<file path="src/rtl/two_port_mux_arbiter_pkg.sv">
// ---------------------------------------------------------------------------
// two_port_mux_arbiter_pkg
// Shared definitions for the two-port mux arbiter: FSM state encoding,
// default parameter values and small helper functions.
// The state encoding is chosen so that the GNT states already look like the
// one-hot Grant vector (GNT0=01, GNT1=10, IDLE=00).
// ---------------------------------------------------------------------------
package two_port_mux_arbiter_pkg;

   typedef enum logic [1:0] {
      IDLE = 2'b00,
      GNT0 = 2'b01,
      GNT1 = 2'b10
   } arbState_t;

   localparam int DefaultWidth    = 4;
   localparam int DefaultMaxBurst = 4;

   // Bits needed to hold a burst count from 0 up to and including maxBurst.
   function automatic int countBits(input int maxBurst);
      return (maxBurst < 1) ? 1 : $clog2(maxBurst + 1);
   endfunction

   // One-hot grant seen by the outside world for a given state.
   function automatic logic [1:0] grantOf(input arbState_t s);
      return 2'(s);
   endfunction

endpackage

</file>
<file path="src/rtl/two_port_mux_arbiter_if.sv">
// ---------------------------------------------------------------------------
// two_port_mux_arbiter_if
// Bundles the requester handshakes and the output channel of the arbiter.
//   Req_0/Data_0/Ack_0  : requester 0 valid/ack handshake
//   Req_1/Data_1/Ack_1  : requester 1 valid/ack handshake
//   Out_Valid/Out_Data/Out_Ready : registered output, valid/ready
//   Select/Grant        : current mux select and one-hot grant
// master = the surrounding producers/consumer, slave = the arbiter itself.
// ---------------------------------------------------------------------------
interface two_port_mux_arbiter_if #(
   parameter int WIDTH = 4
);

   logic             Req_0;
   logic [WIDTH-1:0] Data_0;
   logic             Ack_0;
   logic             Req_1;
   logic [WIDTH-1:0] Data_1;
   logic             Ack_1;
   logic             Out_Valid;
   logic [WIDTH-1:0] Out_Data;
   logic             Out_Ready;
   logic             Select;
   logic [1:0]       Grant;

   modport master (
      output Req_0, Data_0, Req_1, Data_1, Out_Ready,
      input  Ack_0, Ack_1, Out_Valid, Out_Data, Select, Grant
   );

   modport slave (
      input  Req_0, Data_0, Req_1, Data_1, Out_Ready,
      output Ack_0, Ack_1, Out_Valid, Out_Data, Select, Grant
   );

endinterface

</file>
<file path="src/rtl/four_bit_2x1_mux.sv">
// ---------------------------------------------------------------------------
// four_bit_2x1_mux
// Plain combinational 2:1 multiplexer used to route requester data.
//   In_0, In_1 : data inputs (WIDTH bits, four by default)
//   Select     : 0 routes In_0, 1 routes In_1
//   Out        : selected data
// ---------------------------------------------------------------------------
module four_bit_2x1_mux #(
   parameter int WIDTH = 4
) (
   input  logic [WIDTH-1:0] In_0,
   input  logic [WIDTH-1:0] In_1,
   input  logic             Select,
   output logic [WIDTH-1:0] Out
);

   assign Out = Select ? In_1 : In_0;

endmodule

</file>
<file path="src/rtl/two_port_mux_arbiter_arb_burst_counter.sv">
// ---------------------------------------------------------------------------
// arb_burst_counter
// Counts transfers made under the current grant, saturating at MAX_BURST.
//   Clk, Reset_n  : clock and synchronous active-low reset
//   i_clear       : clear the count (grant is changing this edge)
//   i_inc         : a transfer happens this cycle
//   o_atMax       : registered count has reached MAX_BURST
//   o_nextAtMax   : count including this cycle's transfer reaches MAX_BURST
// ---------------------------------------------------------------------------
module arb_burst_counter
   import two_port_mux_arbiter_pkg::*;
#(
   parameter int MAX_BURST = DefaultMaxBurst
) (
   input  logic Clk,
   input  logic Reset_n,
   input  logic i_clear,
   input  logic i_inc,
   output logic o_atMax,
   output logic o_nextAtMax
);

   localparam int CW = countBits(MAX_BURST);
   localparam logic [CW-1:0] MaxCount = CW'(MAX_BURST);

   logic [CW-1:0] r_count;
   logic [CW-1:0] w_countNext;

   // Next count includes the current transfer but never passes MAX_BURST,
   // so a sole requester can keep streaming without the count wrapping.
   always_comb begin
      w_countNext = r_count;
      if (i_inc && (r_count != MaxCount)) begin
         w_countNext = r_count + CW'(1);
      end
   end

   assign o_atMax     = (r_count == MaxCount);
   assign o_nextAtMax = (w_countNext == MaxCount);

   // Clear has priority over increment: a transfer made on the edge where
   // the grant changes belongs to the old grant and must not carry over.
   always_ff @(posedge Clk) begin
      if (!Reset_n) begin
         r_count <= '0;
      end else if (i_clear) begin
         r_count <= '0;
      end else begin
         r_count <= w_countNext;
      end
   end

endmodule

</file>
<file path="src/rtl/two_port_mux_arbiter.sv">
// ---------------------------------------------------------------------------
// two_port_mux_arbiter
// Shares one registered output channel between two requesters by steering
// the select line of a 2:1 mux. Round-robin with a burst limit: a requester
// keeps the grant for at most MAX_BURST beats while the other one waits.
//   Clk      : rising-edge clock
//   Reset_n  : synchronous active-low reset
//   bus      : slave side of two_port_mux_arbiter_if (requester handshakes,
//              output valid/ready channel, Select and Grant)
// ---------------------------------------------------------------------------
module two_port_mux_arbiter
   import two_port_mux_arbiter_pkg::*;
#(
   parameter int WIDTH     = DefaultWidth,
   parameter int MAX_BURST = DefaultMaxBurst
) (
   input  logic Clk,
   input  logic Reset_n,
   two_port_mux_arbiter_if.slave bus
);

   arbState_t        r_state;
   arbState_t        w_nextState;
   logic             r_last;
   logic             w_nextLast;
   logic             r_select;
   logic [1:0]       r_grant;
   logic             r_outValid;
   logic [WIDTH-1:0] r_outData;

   logic             w_space;
   logic             w_ack0;
   logic             w_ack1;
   logic             w_transfer;
   logic             w_atMax;
   logic             w_nextAtMax;
   logic             w_stateChange;
   logic [WIDTH-1:0] w_muxData;

   // The output register can take a new beat when it is empty or its
   // current beat is being consumed this same cycle.
   assign w_space = !r_outValid || bus.Out_Ready;

   // Acks are held low in reset. Once a burst has saturated and the other
   // side is waiting, the holder is refused so the grant can move on.
   assign w_ack0 = Reset_n && (r_state == GNT0) && bus.Req_0 && w_space
                   && !(w_atMax && bus.Req_1);
   assign w_ack1 = Reset_n && (r_state == GNT1) && bus.Req_1 && w_space
                   && !(w_atMax && bus.Req_0);
   assign w_transfer = w_ack0 || w_ack1;

   assign w_stateChange = (w_nextState != r_state);

   arb_burst_counter #(
      .MAX_BURST (MAX_BURST)
   ) u_burstCounter (
      .Clk         (Clk),
      .Reset_n     (Reset_n),
      .i_clear     (w_stateChange),
      .i_inc       (w_transfer),
      .o_atMax     (w_atMax),
      .o_nextAtMax (w_nextAtMax)
   );

   four_bit_2x1_mux #(
      .WIDTH (WIDTH)
   ) u_dataMux (
      .In_0   (bus.Data_0),
      .In_1   (bus.Data_1),
      .Select (r_select),
      .Out    (w_muxData)
   );

   // Next-state logic. Last remembers who held the grant most recently so a
   // tie out of IDLE goes to the other requester. Moving directly between
   // GNT0 and GNT1 avoids a dead cycle on handover.
   always_comb begin
      w_nextState = r_state;
      w_nextLast  = r_last;
      unique case (r_state)
         IDLE: begin
            if (bus.Req_0 && bus.Req_1) begin
               w_nextState = r_last ? GNT0 : GNT1;
            end else if (bus.Req_0) begin
               w_nextState = GNT0;
            end else if (bus.Req_1) begin
               w_nextState = GNT1;
            end
         end
         GNT0: begin
            if (bus.Req_1 && (!bus.Req_0 || w_nextAtMax)) begin
               w_nextState = GNT1;
               w_nextLast  = 1'b0;
            end else if (!bus.Req_0 && !bus.Req_1) begin
               w_nextState = IDLE;
               w_nextLast  = 1'b0;
            end
         end
         GNT1: begin
            if (bus.Req_0 && (!bus.Req_1 || w_nextAtMax)) begin
               w_nextState = GNT0;
               w_nextLast  = 1'b1;
            end else if (!bus.Req_0 && !bus.Req_1) begin
               w_nextState = IDLE;
               w_nextLast  = 1'b1;
            end
         end
         default: begin
            w_nextState = IDLE;
         end
      endcase
   end

   // State register. Select and Grant are registered from the next state so
   // they are glitch-free flop outputs that always track r_state. Last starts
   // at 1 so requester 0 wins the first tie.
   always_ff @(posedge Clk) begin
      if (!Reset_n) begin
         r_state  <= IDLE;
         r_last   <= 1'b1;
         r_select <= 1'b0;
         r_grant  <= 2'b00;
      end else begin
         r_state  <= w_nextState;
         r_last   <= w_nextLast;
         r_select <= (w_nextState == GNT1);
         r_grant  <= grantOf(w_nextState);
      end
   end

   // Output register. A transfer reloads it even while the previous beat is
   // being consumed, which keeps the channel at one beat per cycle. Reset
   // drops any beat still held.
   always_ff @(posedge Clk) begin
      if (!Reset_n) begin
         r_outValid <= 1'b0;
         r_outData  <= '0;
      end else if (w_transfer) begin
         r_outValid <= 1'b1;
         r_outData  <= w_muxData;
      end else if (bus.Out_Ready) begin
         r_outValid <= 1'b0;
      end
   end

   assign bus.Ack_0     = w_ack0;
   assign bus.Ack_1     = w_ack1;
   assign bus.Out_Valid = r_outValid;
   assign bus.Out_Data  = r_outData;
   assign bus.Select    = r_select;
   assign bus.Grant     = r_grant;

endmodule

</file>
<file path="src/flat_wrapper.sv">
// flat-port wrapper written by rule: the top's interface ports become plain ports
module two_port_mux_arbiter_flat import two_port_mux_arbiter_pkg::*;
#(
   parameter int WIDTH     = DefaultWidth,
   parameter int MAX_BURST = DefaultMaxBurst
)
  (Clk, Reset_n, bus_Req_0, bus_Data_0, bus_Req_1, bus_Data_1, bus_Out_Ready, bus_Ack_0, bus_Ack_1, bus_Out_Valid, bus_Out_Data, bus_Select, bus_Grant);
  two_port_mux_arbiter_if #(.WIDTH(WIDTH)) bus_i ();
  input  logic Clk;
  input  logic Reset_n;
  input wire logic [$bits(bus_i.Req_0)-1:0] bus_Req_0;
  input wire logic [$bits(bus_i.Data_0)-1:0] bus_Data_0;
  input wire logic [$bits(bus_i.Req_1)-1:0] bus_Req_1;
  input wire logic [$bits(bus_i.Data_1)-1:0] bus_Data_1;
  input wire logic [$bits(bus_i.Out_Ready)-1:0] bus_Out_Ready;
  output wire logic [$bits(bus_i.Ack_0)-1:0] bus_Ack_0;
  output wire logic [$bits(bus_i.Ack_1)-1:0] bus_Ack_1;
  output wire logic [$bits(bus_i.Out_Valid)-1:0] bus_Out_Valid;
  output wire logic [$bits(bus_i.Out_Data)-1:0] bus_Out_Data;
  output wire logic [$bits(bus_i.Select)-1:0] bus_Select;
  output wire logic [$bits(bus_i.Grant)-1:0] bus_Grant;
  assign bus_i.Req_0 = bus_Req_0;
  assign bus_i.Data_0 = bus_Data_0;
  assign bus_i.Req_1 = bus_Req_1;
  assign bus_i.Data_1 = bus_Data_1;
  assign bus_i.Out_Ready = bus_Out_Ready;
  assign bus_Ack_0 = bus_i.Ack_0;
  assign bus_Ack_1 = bus_i.Ack_1;
  assign bus_Out_Valid = bus_i.Out_Valid;
  assign bus_Out_Data = bus_i.Out_Data;
  assign bus_Select = bus_i.Select;
  assign bus_Grant = bus_i.Grant;
  two_port_mux_arbiter #(.WIDTH(WIDTH), .MAX_BURST(MAX_BURST)) u_core (.Clk(Clk), .Reset_n(Reset_n), .bus(bus_i));
endmodule
</file>
<file path="config.mk">
export PLATFORM = asap7
export DESIGN_NAME = two_port_mux_arbiter_flat
export DESIGN_NICKNAME = d
export VERILOG_FILES = /design/src/rtl/two_port_mux_arbiter_pkg.sv /design/src/rtl/two_port_mux_arbiter_if.sv /design/src/rtl/four_bit_2x1_mux.sv /design/src/rtl/two_port_mux_arbiter_arb_burst_counter.sv /design/src/rtl/two_port_mux_arbiter.sv /design/src/flat_wrapper.sv
export SDC_FILE = /design/constraint.sdc
export NUM_CORES = 1
export LEC_CHECK = 0
export ABC_AREA = 1
export ABC_CLOCK_PERIOD_IN_PS = 218
export BUFFER_PORTS_ARGS = -buffer_cell BUFx2_ASAP7_75t_R
export CORE_MARGIN = 3
export CORE_UTILIZATION = 49
export CORNER = BC
export DETAILED_ROUTE_END_ITERATION = 16
export PLACE_DENSITY = 0.74
export SLEW_MARGIN = 0
export SYNTH_ARGS = -nofsm -noshare
export SYNTH_HDL_FRONTEND = slang
export SYNTH_SLANG_ARGS = --single-unit
</file>
<file path="constraint.sdc">
# times in ps, capacitances in fF
create_clock -name Clk -period 218 [get_ports Clk]
set_input_delay 43.6 -clock Clk [delete_from_list [all_inputs] [get_ports Clk]]
set_output_delay 43.6 -clock Clk [all_outputs]
set_load 3 [all_outputs]
</file>
==> results.md, run 1 <==
Flow run:
- The number of violations of the max-capacitance limit is 0.

CTS:
- In this run the deepest clock path goes through 2 buffers.
- The insertion delay to the later sink of the worst-skew pair is ~30 ps.
- The cell sitting at the root of the clock tree is a BUFx2.
- The CTS buffer count is 3.
- CTS built an H-tree with a depth of 1.
- Counting every sink on the clock net gives 11.
- TritonCTS built the clock tree.
- Hold repair after CTS inserted 0 buffers.
- Clock-pin slew was measured on the worst setup and hold paths at about 16 ps.

Synthesis:
- The top flip-flop cell by instance count after synthesis is DFFHQNx1.
- The post-synthesis simple-gate area fraction is 0.356.
- After synthesis the netlist holds a flip-flop and latch count of 11.
- The share of the synthesized area in compound gates (AO/OA/AOI/OAI) is 0.246.
- The average cell area after synthesis is 0.126 sq um.
- Of the total synthesized cell area, the portion taken by full adders, half adders and majority gates is 0.
- After synthesis the cells add up to about 13 sq um.
- Of the post-synthesis cell area, the dominant cell type holds 0.243.
- Of the total synthesized cell area, the portion taken by XOR and XNOR cells is 0.0254.
- Counting flops with an async set or reset pin after synthesis yields a share of 0.
- Synthesis produced a netlist with a net count of 118.
- By area the synthesized netlist is led by DFFHQNx1, NOR3x1, NAND2x2.
- After synthesis, the largest family of logic cells by area is simple AND/OR/NAND/NOR gates.
- The count of mapped cells out of synthesis is ~110.
- The synthesized design spends more area on one cell type than any other, namely DFFHQNx1.
- For this run, the register share of the synthesized area comes to 0.243.
- The most common cell in the netlist is INVx1.
- For this run, the number of Yosys warnings is 1.
- The number of distinct library cells after synthesis is 24.
- By count the netlist is led by INVx1, DFFHQNx1, AOI21x1, NAND2x2, NOR3x1.

Run status:
- The final reports fail on setup timing.
- The flow ran to the end, but the final reports show violations.

Place:
- The number of instances in the placed design is between 150 and 200.
- The weighted congestion at the end of routability-driven global placement is between 0.5 and 0.6.
- The post-placement setup slack is -24.6 ps.
- Input and output buffers added on the ports amount to 22.
- The estimated wirelength of the detail-placed design is roughly 260 um.

GRT:
- For this run, the total global-route usage over all layers was measured as 0.0293.
- After global routing the overflow that remains totals 0.
- The first global-routing pass estimated ~470 um of wire.
- The via count of the first global-routing pass is ~1,100.
- Entering global routing, the biggest net connects 9 pins.

Die:
- Measured along the x axis, the die boundary spans roughly 11 um.
- 23 I/O pins were placed.
- For this configuration, the core starts out at a cell density of 0.529.
- The die is between 10 and 15 um tall.
- The floorplan step defined a die boundary enclosing 125 sq um.
- The core region is around 25 sq um.
- In this run the core area contains 18 standard-cell rows.

Hold path:
- The type of the tightest min-delay check is in2reg.

Worst setup path:
- The kind of launch point of the worst setup path is a flip-flop.
- For the worst setup path, the data arrival time is 254 ps.
- The largest single stage delay on the critical path is between 40 and 50 ps.
- The most frequent cell on the critical path is NAND2x2.
- STA classifies the critical path endpoint as a flip-flop.
- In this run the worst path has a maximum fanout of 3.
- The kind of critical path is reg2reg.
- The master of the slowest instance on the critical path is DFFHQNx1.
- For the worst setup path, the data required time is 240 ps.
- The critical path goes through BUFx6f -> INVx8 -> NAND2x2 -> INVx4 -> NAND2x2 -> NOR2x2 -> OAI21x1 -> XOR2x1 -> NOR2x2 -> NAND2x2 -> AOI21x1 -> AOI21x1 -> NAND3x2 -> NOR3x1.
- The setup slack of the worst register-to-register path is -14 ps.

Layout:
- Once layout is complete, the utilization of the core stands at 0.733.
- The final cell count without fillers is about 190.
- The proportion of layout cells with a drive suffix above 1 is 0.581.
- The total inserted antenna cells is 0.
- The final layout contains roughly 170 nets.
- The post-synthesis to final-layout area growth is 38.6%.

STA:
- The worst clock skew is around 1.6 ps.
- Setup repair after global routing could not meet its margin everywhere.
- In the finished design, the share of the clock period the worst path needs comes to 1.06.
- At the pin with the least slew margin, the transition time is approximately 32 ps.
- The fmax is between 4000 and 5000 MHz.
- The final critical-path setup slack is -13.9 ps.
- Setup violations remaining at the end of the flow were counted as 6.
- The worst pin sits at a relative slew slack of 0.899.
- The post-layout minimum cycle time is approximately 230 ps.
- The number of max-slew violations in the final report came to 0.
- The total count of hold-check failures in the final report is 0.

Pwr:
- For this design the static power due to leakage is ~12 nW.
- In this run the power density over the cells is between 10,000 and 15,000 mW/mm^2.
- The overall power of the completed layout is 0.241 mW.
- The worst supply voltage drop on vdd is 7130 uV.

Drt:
- The remaining number of nets flagged by the antenna check after routing is 0.
- The average wire per standard cell is around 1.5 um.
- Summing over every cut layer, the via total after detailed routing is approximately 1,000.
- The detailed-route wire length is approximately 280 um.
- For this run, the detailed router's first-pass iteration total came to 4.
- In the final routing, the length of wire on M2 measures ~95 um.
- Dividing the detail-routed via count by the number of cells gives about 5.2.
- The M3 layer wire length in the routed design is 126 um.
- After detailed routing, the number of remaining DRC violations is 0.
- The first routing iteration left 30 violations.
- The wire length on M4 is roughly 27 um.
-- report_power, final --
group / internal [mW] / switching [mW] / total (mW) / leakage, nW
Combinational: 0.0488 / 0.0525 / 0.101 / 10.5
Clock: 0.0243 / 0.0270 / 0.0514 / 0.174
Sequential: 0.0842 / 0.00405 / 0.0883 / 1.81
Total: 0.157 / 0.0836 / 0.241 / 12.5
-- layout make-up --
cell class,count,area (sq um)
multi-input cells,66,8.34
flip-flops and latches,11,3.22
fillers,123,6.65
well taps,36,1.05
inverters,24,1.27
clock buffers,4,0.292
repair buffers,50,4.11
-- layout by cell type (no fill, tap or decap), drive strengths merged --
cell / netlist / layout
XOR2: 2 / 2
OA211: 6 / 6
NAND3: 2 / 2
AOI21: 7 / 7
NAND2: 12 / 12
NOR3: 7 / 7
OAI21: 5 / 5
BUF: 4 / 54
AND2: 5 / 5
OA21: 2 / 2
NOR2: 10 / 10
INV: 24 / 24
DFFHQN: 11 / 11
AO21: 4 / 4
AO221: 4 / 4
-- sequential cells by signal, indices dropped and copies added, names as in the netlist --
signal and flops:
u_core.r_last 1, u_core.bus.Select 1, u_core.bus.Out_Valid 1, u_core.u_burstCounter.r_count 3, u_core.bus.Out_Data 4, u_core.bus.Grant 1
-- cell families (layout without fill, tap and decap cells) --
kind of cell | after synthesis | in the layout
AND/OR/NAND/NOR | 36 | 36
AO/OA/AOI/OAI | 28 | 28
buffers and inverters | 28 | 78
flip-flops | 11 | 11
XOR/XNOR | 2 | 2
-- layer usage --
layer  up-vias  part of all wire  track usage
M1         434                 -            -
M4          18             0.097       0.0161
M3          45              0.45       0.0541
M2         503              0.34       0.0545
M6           0                 0            0
M5           0              0.10       0.0194
M7           -                 0            0
-- per-stage QoR --
step / setup TNS, ps / hold slack (ps) / instance area, sq um
after floorplan: -103 / 57.3 / 13.3
after global placement: -108 / 51.3 / 17.8
after detailed placement: -130 / 51.5 / 17.8
after CTS: -64.1 / 50.3 / 18.2
after global routing: -126 / 50.8 / 18.3
final: -60.8 / 50.5 / 18.3
-- critical path: cells and delay by family, from the launching register on --
family                 cells  cell delay, ps
flip-flops                 1              43
XOR/XNOR                   1              24
AND/OR/NAND/NOR            7              77
buffers and inverters      3              31
AO/OA/AOI/OAI              3              45
-- final timing paths --
check                         startpoint                               end  depth (start not counted)
setup / recovery       u_core.bus.Select  u_core.u_burstCounter.r_count[0]                         14
hold / removal                   Reset_n              u_core.bus.Out_Valid                          3
setup reg to reg       u_core.bus.Select  u_core.u_burstCounter.r_count[0]                         14
hold reg to reg   u_core.bus.Out_Data[2]            u_core.bus.Out_Data[2]                          2
-- what timing repair did --
action / 4_1_cts / 5_1_grt
resized for setup: 0 / 0
setup buffers: 1 / 1
setup endpoints to repair: 6 / 6
cloned: 0 / 0
pin swaps: 3 / 1
No activity file was read; power rests on OpenSTA's default activity.
==> inputs of run 2 (changes only) <==
ABC_AREA = 0   (was 1)
CAP_MARGIN = 20   (was default)
CORE_UTILIZATION = 48   (was 49)
==> results.md, run 2 <==
Run status:
- The flow ran to the end, and the final reports show no timing, DRC or antenna violations.

Layout:
- Across the whole layout, storage elements account for around 3.2 sq um.
- The number of flip-flops in the largest register is 4.
- The library cell used most frequently in the layout, excluding fill and tap cells, is BUFx2.
- The total inserted antenna cells is 0.
- The post-route standard cell area excluding fillers is around 15 sq um.
- In the final layout, the multi-input gates occupy a little over 7 sq um.
- In the layout the commonest cells are BUFx2, INVx1, DFFHQNx1, AO21x1, OA211x2.
- The post-synthesis to final-layout area growth is 23.6%.
- Of the cells placed in the final design, the portion with a size suffix greater than 1 is 0.516.
- The final net count is 142.
- The layout has roughly 140 filler cells.
- The final cell count without fillers is ~160.

GRT:
- Across every metal layer, demand over resource in global routing totals 0.0298.
- The via count of the first global-routing pass is 919.
- The first global-routing pass estimated 462 um of wire.
- Entering global routing, the biggest net connects 13 pins.
- The residual overflow from global routing is 0.

Drt:
- The average wire per standard cell is roughly 1.8 um.
- The first TritonRoute pass finished after 3 iterations.
- The wire length on M4 is ~36 um.
- The final layout contains routed wiring with a total length of 296 um.
- The first routing iteration left 24 violations.
- For this block, wires on M2 add up to 97 um.
- The M3 layer wire length in the routed design is ~140 um.
- The via count is between 1,000 and 1,500.
- The remaining number of nets flagged by the antenna check after routing is 0.
- In the routed layout, each cell is associated on average with a via count of 6.51.
- The DRC violations left is 0.
- The uppermost layer routed is M5.

CTS:
- The insertion delay to the later sink of the worst-skew pair is approximately 30 ps.
- After clock tree synthesis, the repair step resized 0 gates.
- In this run the number of H-tree levels came out at 1.
- The count of hold-fix buffers inserted at cts is 0.
- The clock passes through at most 2 buffers.
- The number of clock sinks is 11.
- The clock root buffer is BUFx2.
- Post-CTS timing repair inserted 0 buffers for setup.
- The CTS buffer count is 3.
- The TritonCTS clock tree is built.
- The clock transition time at the flip-flop clock pins of the worst setup and hold paths is about 16 ps.

Place:
- Including well taps, the total number of placed cells is 158.
- The wire-length estimate of the detail-placed layout is 241 um.
- Port buffering added 22 buffers.
- The weighted congestion at the end of routability-driven global placement is a little under 0.5.
- After detailed placement, the total cell area comes to approximately 14 sq um.

Synthesis:
- The proportion of synthesized chip area in sequential cells is 0.271.
- The commonest cells after synthesis are INVx1, DFFHQNx1, AO21x1, OA211x2, AND3x1.
- In this run the cell area of the synthesized design comes to approximately 12 sq um.
- The number of distinct library cells after synthesis is 30.
- The average cell area after synthesis is ~0.12 sq um.
- The number of warnings issued by yosys is 1.
- By area the synthesized netlist is led by DFFHQNx1, OA211x2, AO21x1.
- The most common cell in the netlist is INVx1.
- Summed over all instances, the cell type with the most area after synthesis is DFFHQNx1.
- The share of synthesized area in the top cell type comes to 0.271.
- The number of synthesized register bits is 11.
- Synthesis handed over a netlist of between 100 and 150 instances.
- In the synthesized netlist the async set-or-reset flop fraction comes to 0.
- The number of nets handed over by synthesis was roughly 120.
- For this run, the leading register cell type out of synthesis is DFFHQNx1.

STA:
- The share of the clock period used by the worst path is 0.940.
- The fmax is between 4000 and 5000 MHz.
- Setup repair after global routing left no endpoint under its margin.
- The worst clock skew is about 1.7 ps.
- After routing, the total negative slack on setup checks comes to 0 ps.
- Setup violations remaining at the end of the flow were counted as 0.
- Headroom to the max-slew limit came out at 0.830.
- For the finished layout, the period the worst path requires is between 200 and 250 ps.
- The number of max-slew violations in the final report came to 0.
- The measured slew at the worst slew-check pin is approximately 54 ps.
- The total count of hold-check failures in the final report is 0.

Worst setup path:
- Data on the critical path is required at its endpoint by ~170 ps.
- The maximum fanout count along the critical path is 9.
- The endpoint kind of the worst setup timing path is a primary output.
- The worst setup path is launched from a flip-flop.
- STA puts the critical path data arrival time at roughly 160 ps.
- The critical path in this run is classified as reg2out.

Die:
- The die area is 120 sq um.
- The die outline height is approximately 11 um.
- The die extent in x is 11.0 um.
- In this run the count of I/O pins placed on the die edge is 23.
- The number of cell rows is 17.
- The area of the placeable core is roughly 23 sq um.
- For this configuration, the core starts out at a cell density of 0.526.

Pwr:
- The leakage power figure is between 9 and 10 nW.
- Total power for the finished layout comes to 0.200 mW.
- The worst-case IR drop observed on VDD is between 4000 and 5000 uV.
- Dividing total power by cell area gives a power density of ~14,000 mW/mm^2.

Hold path:
- The type of the tightest min-delay check is in2reg.

Flow run:
- Across the run, the number of max-cap violations was 0.
run 2: cell count changes after synthesis, moves of 5 or more:
cell,change
INVx1,-7
AO21x1,+7
OA21x2,+5
NAND2x2,-6
AOI21x1,-7
NOR3x1,-6
AND4x1,+6
OR3x1,+6
NOR2x2,-5
AND3x1,+8
run 2: final timing paths:
path / from / end / slack (ps) / cells after the start
max: u_core.bus.Out_Valid / bus_Ack_0 / 13 / 4
min: bus_Out_Ready / u_core.bus.Out_Valid / 35 / 3
max reg2reg: u_core.u_burstCounter.r_count[1] / u_core.u_burstCounter.r_count[0] / 25 / 6
min reg2reg: u_core.bus.Out_Valid / u_core.bus.Out_Valid / 57 / 2
run 2: layer usage:
metal  up-vias  GRT usage
M7           -          0
M6           0          0
M5           0     0.0155
M4          22     0.0163
M3          83     0.0543
M2         535     0.0600
M1         414          -
run 2: critical path: stages (launching register included):
cell and delay, ps:
DFFHQNx1 45, NOR2x2 13, NOR2x1 29, AND3x1 25
BUFx2 17
run 2: cell families after synthesis:
logic type             synth area share
buffers and inverters             0.118
AO/OA/AOI/OAI                     0.269
flip-flops                        0.271
XOR/XNOR                         0.0283
AND/OR/NAND/NOR                   0.314
run 2: layout make-up:
type | instances | area share
sequential | 11 | 0.219
multi-input combinational | 69 | 0.495
timing repair buffer | 29 | 0.151
inverter | 15 | 0.0478
tap | 34 | 0.0677
clock buffer | 4 | 0.0199
run 2: metrics by stage:
step | utilization | hold slack, ps | setup WS, ps
after floorplan | - | 55.0 | 23.5
after global placement | 0.637 | 56.8 | 12.0
after detailed placement | 0.637 | 57.5 | 9.95
after CTS | 0.650 | 35.5 | 11.7
after global routing | 0.650 | 34.8 | 7.54
final | 0.650 | 34.9 | 13.0
run 2: report_power, final:
group | switching (mW) | leakage [nW] | internal [mW] | total, mW
Sequential | 0.00260 | 1.77 | 0.0815 | 0.0841
Clock | 0.0273 | 0.174 | 0.0244 | 0.0517
Combinational | 0.0314 | 7.49 | 0.0325 | 0.0639
Total | 0.0613 | 9.42 | 0.138 | 0.200
==> inputs of run 3 (changes only) <==
ABC_CLOCK_PERIOD_IN_PS = 200   (was 218)
CORE_MARGIN = 1.2   (was 3)
CORE_UTILIZATION = 52   (was 48)
PLACE_DENSITY = 0.76   (was 0.74)
clock period = 200 ps   (was 218 ps; I/O delays follow)
==> results.md, run 3 (synthesis results as in run 2) <==
STA:
- The total count of hold-check failures in the final report is 0.
- Setup violations remaining at the end of the flow were counted as 0.
- Across all hold checks on the routed design, the worst slack comes to between 30 and 40 ps.
- Setup repair after global routing left no endpoint under its margin.
- The clock arrives with 1.53 ps of skew.
- The measured slew at the worst slew-check pin is approximately 34 ps.
- In the finished design, the share of the clock period the worst path needs comes to 0.966.
- Subtracting the final worst setup slack from the clock period gives 193 ps.
- The final critical-path setup slack is about 6.7 ps.
- The number of max-slew violations in the final report is 0.
- Derived from the worst setup path, the maximum achievable clock frequency is approximately 5200 MHz.
- The aggregate negative setup slack is 0 ps.
- The worst relative slew slack is 0.894.

Worst setup path:
- STA classifies the critical path endpoint as a flip-flop.
- The kind of launch point of the worst setup path is a flip-flop.
- By startpoint and endpoint, the worst setup path is classified as reg2reg.
- For the worst flop-to-flop path, the logic depth is 5.
- The critical path data required time is 229 ps.
- The data arrival time of the critical path is around 220 ps.
- Along the worst path, the maximum fanout reaches 5.

Layout:
- At the end of the flow the core is filled with cells to 0.707.
- The library cells used most frequently in the layout, excluding fill and tap cells, are BUFx2, BUFx3, INVx1, DFFHQNx1, AO21x1.
- The final net count is 148.
- Compared with the post-synthesis result, the final layout area differs by 28.5%.
- The number of flip-flops in the largest register is 4.
- Leaving out fill and tap cells, the most frequent cell in the layout is BUFx2.
- The number of antenna diodes in the final layout is 0.
- In the final layout, the share of cells above drive strength 1 is 0.545.

Pwr:
- The leakage power figure is 10.1 nW.
- After layout, the design draws a total of 0.220 mW.
- Across the VDD grid, the largest voltage drop is 4290 uV.
- The total power per unit cell area is approximately 14,000 mW/mm^2.

Hold path:
- The type of the tightest min-delay check is in2reg.
- Counting instances, the worst hold path has a depth of 3.

CTS:
- The maximum clock path buffer count is 2.
- The CTS buffer count is 3.
- CTS placed an instance of BUFx2 at the clock tree root.
- The insertion delay to the later sink of the worst-skew pair is between 20 and 30 ps.
- In this run the number of H-tree levels came out at 1.
- The number of clock sinks is 11.
- Buffers inserted to repair hold after CTS numbered 0.
- After clock tree synthesis, the clock-pin slew on the worst setup and hold paths is 16 ps.
- The TritonCTS clock tree is built.
- The post-CTS setup repair buffer count is 0.

Drt:
- For this block, wires on M2 add up to ~100 um.
- The wire length on M4 is around 24 um.
- The average wire per standard cell is ~1.5 um.
- Summing over every cut layer, the via total after detailed routing is about 1,000.
- The number of optimization iterations in the first detailed-route pass is 2.
- Wire segments on M3 add up to between 100 and 150 um in the final route.
- The remaining number of nets flagged by the antenna check after routing is 0.
- In the routed layout, each cell is associated on average with a via count of about 6.2.
- The detailed-route wire length is 252 um.
- After detailed routing, the number of remaining DRC violations is 0.
- The count of routing violations after the opening detailed-route iteration is 21.

GRT:
- The pin count of the biggest net entering global routing is 13.
- The first global-routing pass estimated roughly 440 um of wire.
- The via count of the first global-routing pass is around 1,100.
- The aggregate global-route resource usage is 0.0658.
- Summed over all layers, the global routing overflow is 0.

Place:
- The estimated wirelength of the detail-placed design is 209 um.
- At the end of routability-driven placement, the weighted congestion stood at 0.492.
- The count of buffers added on input and output ports is 22.
- The post-placement setup slack is -2.91 ps.

Die:
- The initial cell density of the core is 0.550.
- The area of the placeable core is about 22 sq um.
- The die covers slightly above 50 sq um.
- In this run the core area contains 17 standard-cell rows.
- 23 I/O pins were placed.
- The die is between 7 and 8 um tall.
- The die is roughly 7 um wide.

Run status:
- The flow ran to the end, and the final reports show no timing, DRC or antenna violations.

Flow run:
- Across the run, the number of max-cap violations was 0.
## run 3: cell count changes in the layout (fill, tap and decap cells not counted)
cell	change
BUFx3	+6
NOR2x1	-1
NOR2x2	+1
## run 3: critical path, cell delays in order (launching register included)
cell and delay (ps):
DFFHQNx1 45, NOR2x2 15, OR5x1 44, OA211x2 28, OA33x2 32, OA211x2 28
## run 3: stage by stage
| step | std cells | area [sq um] |
|---|---|---|
| after floorplan | 102 | 11.9 |
| after global placement | 164 | 14.9 |
| after detailed placement | 164 | 14.9 |
| after CTS | 168 | 15.2 |
| after global routing | 168 | 15.2 |
| final | 168 | 15.2 |
## run 3: path summary, 6_finish.rpt
kind	startpoint	endpoint	slack, ps
min reg2reg	u_core.bus.Out_Valid	u_core.bus.Out_Valid	59
max	u_core.bus.Out_Valid	u_core.u_burstCounter.r_count[1]	7
min	bus_Out_Ready	u_core.bus.Out_Valid	34
max reg2reg	u_core.bus.Out_Valid	u_core.u_burstCounter.r_count[1]	7
## run 3: what timing repair did
| item | in CTS | in global routing |
|---|---|---|
| endpoints found under the setup margin | 0 | 2 |
| resized for setup | 0 | 1 |
| hold endpoints to repair | 0 | 0 |
## run 3: per-layer routing
| layer | vias to the layer above | global-route usage | share of wire |
|---|---|---|---|
| M1 | 425 | - | - |
| M2 | 533 | 0.143 | 0.39 |
| M3 | 72 | 0.129 | 0.47 |
| M4 | 10 | 0.0198 | 0.095 |
| M5 | 0 | 0.0297 | 0.040 |
| M6 | 0 | 0 | 0 |
| M7 | - | 0 | 0 |
## run 3: cell type report
| cell class | count | area (sq um) |
|---|---|---|
| Clock buffer | 4 | 0.292 |
| Fill cell | 126 | 6.33 |
| Inverter | 15 | 0.700 |
| Multi-Input combinational cell | 69 | 7.30 |
| Sequential cell | 11 | 3.21 |
| Tap cell | 34 | 0.991 |
| Timing Repair Buffer | 35 | 2.74 |
## run 3: power breakdown
group / total, mW / internal (mW) / switching, mW / leakage (nW)
registers: 0.0919 / 0.0889 / 0.00297 / 1.77
clock network: 0.0549 / 0.0265 / 0.0284 / 0.174
logic: 0.0734 / 0.0384 / 0.0350 / 8.21
total: 0.220 / 0.154 / 0.0663 / 10.1
